### config.mk
export PLATFORM = asap7
export DESIGN_NAME = strobe_src
export DESIGN_NICKNAME = d
export VERILOG_FILES = /design/src/rtl/strobe_src.sv
export SDC_FILE = /design/constraint.sdc
export NUM_CORES = 1
export LEC_CHECK = 0
export ABC_AREA = 1
export BUFFER_PORTS_ARGS = -buffer_cell BUFx2_ASAP7_75t_R
export CAP_MARGIN = 20
export CORE_ASPECT_RATIO = 1.4
export CORE_MARGIN = 2
export CORE_UTILIZATION = 45
export CORNER = TC
export CTS_CLUSTER_SIZE = 20
export DETAILED_ROUTE_END_ITERATION = 10
export PLACE_DENSITY = 0.65
export SLEW_MARGIN = 10
export SYNTH_ARGS = -nofsm -noshare
export SYNTH_HDL_FRONTEND = slang
export SYNTH_HIERARCHICAL = 1
export SYNTH_MINIMUM_KEEP_SIZE = 0
export SYNTH_SLANG_ARGS = --single-unit
### constraint.sdc
# times in ps, capacitances in fF
create_clock -name clk -period 732 [get_ports clk]
set_input_delay 109.8 -clock clk [delete_from_list [all_inputs] [get_ports clk]]
set_output_delay 109.8 -clock clk [all_outputs]
set_load 2 [all_outputs]
### src/rtl/strobe_src.sv
// Strobe producer: divides clk into periodic one-cycle ticks and drives them onto
// LANES consumer lanes, broadcast or round-robin, for a configured number of periods.

module strobe_lane (
    input  logic clk,
    input  logic rst_n,
    input  logic fire,
    input  logic en,
    output logic tick
);
    always_ff @(posedge clk) begin
        if (!rst_n) tick <= 1'b0;
        else        tick <= fire & en;
    end
endmodule

module strobe_src #(
    parameter int LANES = 2,
    parameter int DIV_W = 8,
    parameter int CNT_W = 16
) (
    input  logic             clk,
    input  logic             rst_n,
    input  logic             cfg_valid,
    output logic             cfg_ready,
    input  logic [DIV_W-1:0] cfg_div,
    input  logic [LANES-1:0] cfg_mask,
    input  logic             cfg_rr,
    input  logic [CNT_W-1:0] cfg_count,
    input  logic             stop,
    output logic [LANES-1:0] tick,
    output logic             busy,
    output logic             done
);
    localparam int PW  = (LANES > 1) ? $clog2(LANES) : 1;
    localparam int PW1 = PW + 1;

    typedef enum logic [1:0] {IDLE, ARM, RUN} state_t;

    typedef struct packed {
        logic [DIV_W-1:0] div;
        logic [LANES-1:0] mask;
        logic             rr;
        logic [CNT_W-1:0] count;
    } cfg_t;

    state_t           state;
    cfg_t             cfg;
    logic [DIV_W-1:0] cnt;
    logic [CNT_W-1:0] left;
    logic [PW-1:0]    ptr;
    logic             period_end;

    logic [LANES-1:0] rr_sel;
    logic [PW-1:0]    nxt_ptr;
    logic             hit;
    logic [PW1-1:0]   idx;
    logic [PW1-1:0]   nidx;

    assign period_end = (state == RUN) && (cnt == cfg.div);
    assign cfg_ready  = (state == IDLE);
    assign busy       = (state != IDLE);

    // First enabled lane at or after ptr, wrapping; ptr then moves just past it.
    always_comb begin
        rr_sel  = '0;
        nxt_ptr = ptr;
        hit     = 1'b0;
        idx     = '0;
        nidx    = '0;
        for (int k = 0; k < LANES; k++) begin
            idx = {1'b0, ptr} + PW1'(k);
            if (idx >= PW1'(LANES)) idx = idx - PW1'(LANES);
            if (!hit && cfg.mask[idx[PW-1:0]]) begin
                hit                 = 1'b1;
                rr_sel[idx[PW-1:0]] = 1'b1;
                nidx                = idx + PW1'(1);
                nxt_ptr             = (nidx == PW1'(LANES)) ? '0 : nidx[PW-1:0];
            end
        end
    end

    for (genvar i = 0; i < LANES; i++) begin : g_lane
        strobe_lane u_lane (
            .clk  (clk),
            .rst_n(rst_n),
            .fire (period_end),
            .en   (cfg.rr ? rr_sel[i] : cfg.mask[i]),
            .tick (tick[i])
        );
    end

    always_ff @(posedge clk) begin
        if (!rst_n) begin
            state <= IDLE;
            cfg   <= '0;
            cnt   <= '0;
            left  <= '0;
            ptr   <= '0;
            done  <= 1'b0;
        end else begin
            done <= 1'b0;
            case (state)
                IDLE: if (cfg_valid) begin
                    cfg.div   <= cfg_div;
                    cfg.mask  <= cfg_mask;
                    cfg.rr    <= cfg_rr;
                    cfg.count <= cfg_count;
                    state     <= ARM;
                end
                ARM: begin
                    cnt  <= '0;
                    left <= cfg.count;
                    if (stop) begin
                        state <= IDLE;
                        done  <= 1'b1;
                    end else begin
                        state <= RUN;
                    end
                end
                RUN: if (cnt == cfg.div) begin
                    cnt <= '0;
                    if (cfg.rr && hit) ptr <= nxt_ptr;
                    if (left != '0) left <= left - CNT_W'(1);
                    // Final tick goes out with done; the run is over in that same cycle.
                    if (stop || (cfg.count != '0 && left == CNT_W'(1))) begin
                        state <= IDLE;
                        done  <= 1'b1;
                    end
                end else begin
                    cnt <= cnt + DIV_W'(1);
                end
                default: state <= IDLE;
            endcase
        end
    end
endmodule

==> results of run 1 <==
## metal layers
layer  vias up  GRT usage [%]  wire length (µm)
M2        1676           10.4               328
M4          29           2.12                58
M7           -              0                 0
M6           0              0                 0
M5           0           2.19                36
M1        1342              -                 -
M3         105           11.5               452
## cells by family after synthesis
| family | count (synthesis) | share of synthesized area, % |
|---|---|---|
| AND/OR/NAND/NOR | 117 | 23.0 |
| XOR/XNOR | 12 | 4.00 |
| AO/OA/AOI/OAI | 139 | 31.1 |
| buffers and inverters | 65 | 7.31 |
| flip-flops | 57 | 34.6 |
## state kept, by name, summed over array words and instances, names as in the netlist
signal              cells
state                   2
cfg                    27
ptr                     1
g_lane.u_lane/tick      2
left                   16
cnt                     8
done                    1
## cell type report
class / count / area, µm² / share of cell area [%]
timing repair buffer: 36 / 2.64 / 4.91
clock inverter: 1 / 0.0729 / 0.136
inverter: 50 / 2.27 / 4.23
clock buffer: 15 / 1.66 / 3.09
sequential: 57 / 16.6 / 30.9
multi-input combinational: 268 / 27.9 / 52.0
tap: 88 / 2.57 / 4.77
## metrics by stage
stage               std cells  setup slack (ps)
global placement          499               294
floorplan                 390               448
detailed placement        499               290
CTS                       515               292
global route              515               273
finish                    515               292
## worst register-to-register path: stages (launching register included)
cell	delay [ps]
DFFHQNx1	76
INVx2	16
NOR2x1	107
OAI21x1	38
OAI21x1	64
BUFx3	57
INVx2	31
AND2x2	28
NOR2x1	11
## final timing paths
kind / end / from / cells after the start / slack [ps]
max: left[8] / state[0] / 8 / 292
min: ptr / ptr / 3 / 68
max reg2reg: left[8] / state[0] / 8 / 292
min reg2reg: ptr / ptr / 3 / 68
## cell usage in the layout, fill, tap and decap left out, drive strengths merged, types with 17 or more instances in the layout
master,synthesis,final
NAND2,31,31
NOR2,41,41
INV,50,51
DFFHQN,57,57
AOI21,44,44
BUF,15,51
AND2,18,18
OA21,56,56
OAI21,17,17
AO21,19,19
## where the power goes
part | internal [mW] | leakage [nW] | total [mW] | switching, mW
Sequential | 0.103 | 12.7 | 0.111 | 0.00768
Combinational | 0.0358 | 30.7 | 0.0806 | 0.0447
Clock | 0.0403 | 2.11 | 0.0736 | 0.0332
==> results.yml, run 1 <==
status:
  outcome: "complete, no violations"
power_and_ir_drop:
  power.total_mw: 0.265
  total_leakage_power_nw: 45.5
  power_density_nw_per_um2: 4920
  vdd_ir_drop_max_uv: 1090
sta:
  fin_hold_ws_ps: 68.2
  timing.final.hold_violations: 0
  final-setup-viol-count: 0
  maxSlewHeadroom_pct: 26.8
  worst_margin_slew_ps: 234
  fraction_of_the_cycle_the_final_worst_path_needs_pct: 60.2
  grt_setup_unrepaired: "false"
  setup_tns_ps: 0
  timing.clock.skew_ps: 3.48
  maxClockFrequency_ghz: 2.27
  period_minus_slack_ps: 440
  timing_max_transition_violations_final: 0
die:
  die_height_um: 16.2
  ios: 36
  die_width_um: 12.7
  initial_utilization_pct: 46.8
  rows: 44
  floorplan.die_area_um2: 207
  core_region_area_um2: 103
worst_setup_path:
  startpoint_type_of_the_worst_setup_path: "register"
  critical_path_buf_inv_count: 3
  cp_max_fo: 26
  cp_top_delay_family: "simple AND/OR/NAND/NOR gates"
  crit_path_max_incr_delay_ps: 107
  worst-setup-path-type: "reg2reg"
  critPathSlowestCell: "NOR2x1"
  critical_path.endpoint_type: "register"
  worstPathCellList: "INVx2 -> NOR2x1 -> OAI21x1 -> OAI21x1 -> BUFx3 -> INVx2 -> AND2x2 -> NOR2x1"
  timing.critical_path.required_ps: 780
  arrival_ps: 488
routing:
  wl_um: 876
  drt_first_pass_iters: 3
  routedWlPerCell_um: 1.70
  first_iter_violations: 52
  remaining_drc_errors: 0
  detail-route-antenna-nets: 0
  vias: 3152
  routed_via_density: 6.12
clock_network:
  cts_max_path_buffers: 2
  clock_tree.root_cell: "BUFx4"
  insertion_delay_ps: 61
  ctsHoldBuffers: 0
  cts_resized: 0
  cts_post_setup_buffers_inserted: 0
  tritoncts.num_buffers: 9
  worst_setup_hold_path_clk_slew_ps: 20
  clock_sink_count: 57
  cts_max_level: 3
  tritoncts: "done"
final_layout:
  antenna-diode-count: 0
  finalInstanceArea_um2: 53.8
  syn_to_final_growth_pct: 11.9
  nets: 453
  num-fill-cells: 567
  layout.core_utilization_pct: 52.4
  layout-drive-gt1-share_pct: 36.8
global_route:
  wire_length_of_the_first_global_routing_pass_um: 1450
  overflow: 0
  grt_pass1_vias: 3155
  total_global_route_track_usage_pct: 5.42
  grt_max_degree: 47
flow_run:
  cap_violations: 0
logic_synthesis:
  synthesis.area_um2: 48.1
  synth.top_cells.by_count: "DFFHQNx1, OA21x2, INVx1"
  synthDominantCellAreaShare_pct: 34.6
  postSynthRegisterBits: 57
  yosysSeqAreaShare_pct: 34.6
  post_synth_num_cell_types: 26
  synth.yosys.warnings: 34
  async_flop_share_pct: 0
  synth_flop_cell: "DFFHQNx1"
  yosysTopAreaCell: "DFFHQNx1"
  syn_nets: 421
  synth_most_common_cell: "DFFHQNx1"
  mean_syn_cell_area_um2: 0.123
  synth_cells: 390
  yosys-top-cells-area: "DFFHQNx1, OA21x2, AOI21x1, NOR2x1, NAND2x1"
place:
  dp_hpwl_um: 680
  placed_cell_area_um2: 52.1
  finalWeightedCongestion: 0.567
  buffer_ports.inserted: 35
worst_hold_path:
  hp-class: "reg2reg"
(Power assumes the default switching activity.)
==> inputs of run 2 (changes only) <==
--- a/config.mk
+++ b/config.mk
@@ -14,7 +14,7 @@
 export CORNER = TC
 export CTS_CLUSTER_SIZE = 20
 export DETAILED_ROUTE_END_ITERATION = 10
-export PLACE_DENSITY = 0.65
+export PLACE_DENSITY = 0.68
 export SLEW_MARGIN = 10
 export SYNTH_ARGS = -nofsm -noshare
 export SYNTH_HDL_FRONTEND = slang
==> constraint.sdc (replaced) <==
# times in ps, capacitances in fF
create_clock -name clk -period 392 [get_ports clk]
set_input_delay 58.8 -clock clk [delete_from_list [all_inputs] [get_ports clk]]
set_output_delay 58.8 -clock clk [all_outputs]
set_load 2 [all_outputs]
==> run 2 against run 1 <==
Compared with the run above:
- die area unchanged
- sequential share of layout area about the same
- clock skew up 0.45 ps
- core utilization about the same
- largest power group unchanged
==> results.yml, run 2 (synthesis results as in run 1) <==
status:
  outcome: "complete, no violations"
sta:
  maxSlewHeadroom_pct: 41.4
  final-setup-viol-count: 0
  timing.final.hold_violations: 0
  maxClockFrequency_ghz: 3.16
  timing_max_transition_violations_final: 0
  fraction_of_the_cycle_the_final_worst_path_needs_pct: 80.6
  timing.clock.skew_ps: 3.93
  setup_tns_ps: 0
  grt_setup_unrepaired: "false"
  worst_margin_slew_ps: 187
  layout_setup_ws_ps: 76.0
  period_minus_slack_ps: 316
die:
  die_width_um: 12.7
  initial_utilization_pct: 46.8
  floorplan.die_area_um2: 207
  core_region_area_um2: 103
  ios: 36
  die_height_um: 16.2
  rows: 44
routing:
  routed_via_density: 6.22
  routedWlPerCell_um: 1.68
  first_iter_violations: 46
  wl_um: 871
  vias: 3214
  detail-route-antenna-nets: 0
  remaining_drc_errors: 0
  drt_first_pass_iters: 2
clock_network:
  cts_resized: 0
  ctsHoldBuffers: 0
  cts_max_level: 3
  clock_sink_count: 57
  tritoncts.num_buffers: 9
  cts_post_setup_buffers_inserted: 0
  worst_setup_hold_path_clk_slew_ps: 18
  tritoncts: "done"
  insertion_delay_ps: 60
  cts_max_path_buffers: 2
  clock_tree.root_cell: "BUFx4"
power_and_ir_drop:
  power_density_nw_per_um2: 8650
  clock_share_of_power_pct: 23.1
  power.share.sequential_pct: 44.4
  power_switching_mw: 0.156
  vdd_ir_drop_max_uv: 1630
  total_leakage_power_nw: 45.5
  switching_power_as_a_share_of_total_power_pct: 33.5
  internal_power_mw: 0.309
  power.total_mw: 0.465
  power.share.combinational_pct: 32.6
global_route:
  grt_pass1_vias: 3154
  grt_max_degree: 45
  total_global_route_track_usage_pct: 5.32
  overflow: 0
  wire_length_of_the_first_global_routing_pass_um: 1430
worst_setup_path:
  timing.critical_path.required_ps: 448
  r2r_setup_slack_ps: 76
  critical_path.endpoint_type: "register"
  worst_r2r_endpoint: "cfg[13]"
  cp_max_fo: 44
  worst-setup-path-type: "reg2reg"
  rr_startpoint: "state[0]"
  worstSetupStartpoint: "state[0]"
  startpoint_type_of_the_worst_setup_path: "register"
  worst_r2r_path_depth: 4
  arrival_ps: 372
final_layout:
  nets: 458
  largest_register_ff_count: 27
  mostFrequentLayoutCells: "DFFHQNx1, OA21x2, INVx1, AOI21x1, NOR2x1"
  largest_registers: "cfg: 27 flops, left: 16 flops, cnt: 8 flops"
  regArea_um2: 16.6
  top_register: "cfg"
  layout-drive-gt1-share_pct: 37.1
  antenna-diode-count: 0
  num-fill-cells: 560
  layoutNonFillerInstCount: 517
  multi_input_comb_area_um2: 27.9
  final_common_cell: "DFFHQNx1"
  syn_to_final_growth_pct: 11.8
worst_hold_path:
  worst_hold_startpoint: "cfg_valid"
  hp-class: "in2reg"
  worst_hold_endpoint: "state[0]"
  min_delay_path_depth: 2
place:
  finalWeightedCongestion: 0.572
  dp_hpwl_um: 667
  buffer_ports.inserted: 35
  pre_cts_ws_ps: 84.0
  place.detailed.instances: 504
flow_run:
  cap_violations: 0
## run 2: layout make-up
type	count	share of cell area (%)
inverter	50	4.23
clock inverter	1	0.136
tap	88	4.77
timing repair buffer	41	5.83
clock buffer	12	2.12
sequential	57	30.9
multi-input combinational	268	52.0
## run 2: how the worst max path moves through the flow
stage,to,slack [ps],depth (start not counted)
2_1_floorplan,left[8],118,9
3_3_place_gp,cfg[13],92,4
3_5_place_dp,cfg[13],84,4
4_1_cts,cfg[13],81,4
5_1_grt,cfg[13],67,4
6_report,cfg[13],76,4
## run 2: worst max-delay path, stage by stage (launching register included)
cell	delay, ps
DFFHQNx1	76
AND3x1	63
INVx2	85
BUFx3	49
OA21x2	25
## run 2: metal layers
layer  part of all wire (%)  wire, µm  GRT usage, %
M4                      7.2        63          2.16
M5                      5.2        45          2.43
M7                        0         0             0
M2                       38       327          10.4
M3                       50       435          10.9
M6                        0         0             0
## run 2: metrics by stage
stage	instance area, µm²	utilization, %	hold slack, ps
after detailed placement	52.5	51.2	68.7
after global routing	53.8	52.4	13.6
after global placement	52.5	51.2	67.5
after floorplan	48.1	-	62.1
after CTS	53.8	52.4	16.1
final	53.8	52.4	18.2
## run 2: power by group through the flow
| stage | registers, mW | clock network (mW) | logic (mW) |
|---|---|---|---|
| CTS | 0.207 | 0.109 | 0.152 |
| floorplan | 0.211 | 0 | 0.135 |
| detailed placement | 0.213 | 0 | 0.151 |
| finish | 0.206 | 0.107 | 0.151 |
| global route | 0.207 | 0.115 | 0.159 |
| global placement | 0.213 | 0 | 0.151 |
==> inputs of run 3 (changes only) <==
--- a/config.mk
+++ b/config.mk
@@ -5,7 +5,7 @@
 export SDC_FILE = /design/constraint.sdc
 export NUM_CORES = 1
 export LEC_CHECK = 0
-export ABC_AREA = 1
+export ABC_AREA = 0
 export BUFFER_PORTS_ARGS = -buffer_cell BUFx2_ASAP7_75t_R
 export CAP_MARGIN = 20
 export CORE_ASPECT_RATIO = 1.4
==> constraint.sdc (replaced) <==
# times in ps, capacitances in fF
create_clock -name clk -period 270 [get_ports clk]
set_input_delay 40.5 -clock clk [delete_from_list [all_inputs] [get_ports clk]]
set_output_delay 40.5 -clock clk [all_outputs]
set_load 2 [all_outputs]
==> run 3 against run 2 <==
Compared with the run above:
- maximum frequency up 19%
- clock skew shrank 0.35 ps
- critical path depth rose by 2
- combinational power up 48%
- non-clock buffer count up 44
- cell area up 3.5%
- routed wire length rose by 18%
- flip-flop and latch count is the same
- die area fell by 3.1%
- setup slack worse by 72 ps
- sequential power is 40% higher
- register-to-register slack worse by 72 ps
- critical path type unchanged
==> results.yml, run 3 <==
die:
  initial_utilization_pct: 46.8
  die_height_um: 16.0
  ios: 36
  floorplan.die_area_um2: 200
  die_width_um: 12.5
  core_region_area_um2: 98.4
  rows: 43
routing:
  drt_first_pass_iters: 6
  remaining_drc_errors: 0
  routedWlPerCell_um: 1.97
  routed_via_density: 7.09
  wl_um: 1030
  first_iter_violations: 180
  detail-route-antenna-nets: 0
  vias: 3707
logic_synthesis:
  synth_most_common_cell: "DFFHQNx1"
  synth_cells: 361
  synthDominantCellAreaShare_pct: 36.1
  yosysTopAreaCell: "DFFHQNx1"
  yosysSeqAreaShare_pct: 36.1
  synthesis.area_um2: 46.0
  synth_flop_cell: "DFFHQNx1"
  synth.yosys.warnings: 34
  syn_nets: 392
  mean_syn_cell_area_um2: 0.128
  post_synth_num_cell_types: 35
  postSynthRegisterBits: 57
  yosys-top-cells-area: "DFFHQNx1, OA211x2, NAND2x1, AO21x1, AND4x1"
  synth.top_cells.by_count: "DFFHQNx1, INVx1, OA211x2"
  async_flop_share_pct: 0
power_and_ir_drop:
  power_switching_mw: 0.212
  power.share.sequential_pct: 40.8
  total_leakage_power_nw: 51.5
  vdd_ir_drop_max_uv: 3800
  power.share.combinational_pct: 31.7
  power_density_nw_per_um2: 12700
  switching_power_as_a_share_of_total_power_pct: 30.1
  clock_share_of_power_pct: 27.4
  internal_power_mw: 0.492
clock_network:
  ctsHoldBuffers: 0
  cts_max_path_buffers: 2
  cts_max_level: 3
  clock_tree.root_cell: "BUFx4"
  tritoncts: "done"
  tritoncts.num_buffers: 9
  insertion_delay_ps: 61
  clock_sink_count: 57
  worst_setup_hold_path_clk_slew_ps: 20
sta:
  timing_max_transition_violations_final: 0
  maxClockFrequency_ghz: 3.75
  maxSlewHeadroom_pct: 64.7
  layout_setup_ws_ps: 3.46
  timing.final.hold_violations: 0
  setup_tns_ps: 0
  fraction_of_the_cycle_the_final_worst_path_needs_pct: 98.7
  worst_margin_slew_ps: 113
  timing.clock.skew_ps: 3.58
  period_minus_slack_ps: 267
  final-setup-viol-count: 0
  grt_setup_unrepaired: "true"
worst_setup_path:
  arrival_ps: 323
  cp_max_fo: 5
  critical_path.endpoint_type: "register"
  timing.critical_path.required_ps: 327
  r2r_setup_slack_ps: 3
  startpoint_type_of_the_worst_setup_path: "register"
  rr_startpoint: "cnt[3]"
  worst-setup-path-type: "reg2reg"
  worstSetupStartpoint: "cnt[3]"
place:
  place.detailed.instances: 503
  buffer_ports.inserted: 35
  dp_hpwl_um: 783
  pre_cts_ws_ps: -0.259
  finalWeightedCongestion: 0.592
global_route:
  grt_pass1_vias: 3479
  total_global_route_track_usage_pct: 6.18
  gr_busiest_metal: "M3"
  globalRoutem3Util_pct: 13.3
  overflow: 0
  grtUsagem2_pct: 11.9
  grt_max_degree: 46
  wire_length_of_the_first_global_routing_pass_um: 1650
  m4_usage_pct: 2.63
final_layout:
  top_register: "cfg"
  layout.core_utilization_pct: 56.5
  layoutNonFillerInstCount: 523
  nets: 463
  antenna-diode-count: 0
  largest_registers: "cfg: 27 flops, left: 16 flops, cnt: 8 flops"
  largest_register_ff_count: 27
  mostFrequentLayoutCells: "DFFHQNx1, BUFx3, INVx1"
  layout-drive-gt1-share_pct: 41.2
  syn_to_final_growth_pct: 20.8
  final_common_cell: "DFFHQNx1"
flow_run:
  cap_violations: 0
worst_hold_path:
  hp-class: "in2reg"
  worst_hold_startpoint: "cfg_rr"
status:
  outcome: "complete, no violations"
run 3: cell count changes after synthesis, sizes merged, moves of 14 or more:
| cell | delta |
|---|---|
| OA211 | +33 |
| OA21 | -46 |
| AOI21 | -42 |
| OAI21 | -14 |
| AND3 | +16 |
| OR3 | +14 |
| NOR2 | -29 |
run 3: path summary, 6_finish.rpt:
path / end / depth (start not counted)
worst max-delay path: ptr / 6
worst min-delay path: cfg[16] / 2
worst max register to register: ptr / 6
worst min register to register: g_lane[1].u_lane/tick / 2
run 3: power groups by stage:
stage | sequential (mW) | clock, mW | combinational, mW
finish | 0.288 | 0.193 | 0.224
global route | 0.289 | 0.202 | 0.233
detailed placement | 0.298 | 0 | 0.218
floorplan | 0.299 | 0 | 0.173
CTS | 0.288 | 0.195 | 0.221
global placement | 0.298 | 0 | 0.217
run 3: kinds of logic after synthesis:
| family | after synthesis | synth area share (%) |
|---|---|---|
| flops | 57 | 36.1 |
| xor+xnor | 10 | 3.48 |
| fa+ha+maj | 1 | 0.285 |
| simple gates | 128 | 26.6 |
| buf+inv | 64 | 8.17 |
| compound gates | 101 | 25.3 |
run 3: routing by layer:
layer / share of wire [%] / wire (µm)
M6: 0 / 0
M3: 52 / 538
M5: 3.1 / 32
M4: 9.7 / 100
M2: 35 / 359
M7: 0 / 0
run 3: stage by stage:
step / power [mW] / cell area [µm²] / hold WS [ps]
after floorplan: 0.471 / 46.1 / 45.0
after global placement: 0.515 / 53.4 / 72.0
after detailed placement: 0.516 / 53.4 / 74.6
after CTS: 0.703 / 55.3 / 8.05
after global routing: 0.724 / 55.6 / 5.81
final: 0.704 / 55.6 / 10.0
run 3: timing repair:
item / in CTS / in global routing
pin swaps: 0 / 8
setup buffers: 1 / 4
setup endpoints to repair: 7 / 10
resized for setup: 6 / 1
cloned: 0 / 0
run 3: layout make-up:
type                            instances  area, µm²
Sequential cell                        57       16.6
Fill cell                             541       42.8
Clock buffer                           15       1.62
Multi-Input combinational cell        240       25.7
Timing Repair Buffer                   85       7.33
Inverter                               39       1.71
Tap cell                               86       2.51
Clock inverter                          1     0.0729
run 3: worst max-delay path, cell delays in order (launching register included):
cell and delay [ps]:
DFFHQNx1 58, XOR2x2 32, OR4x2 59, BUFx3 28, OR4x1 35, AO32x1 30
AND2x2 19
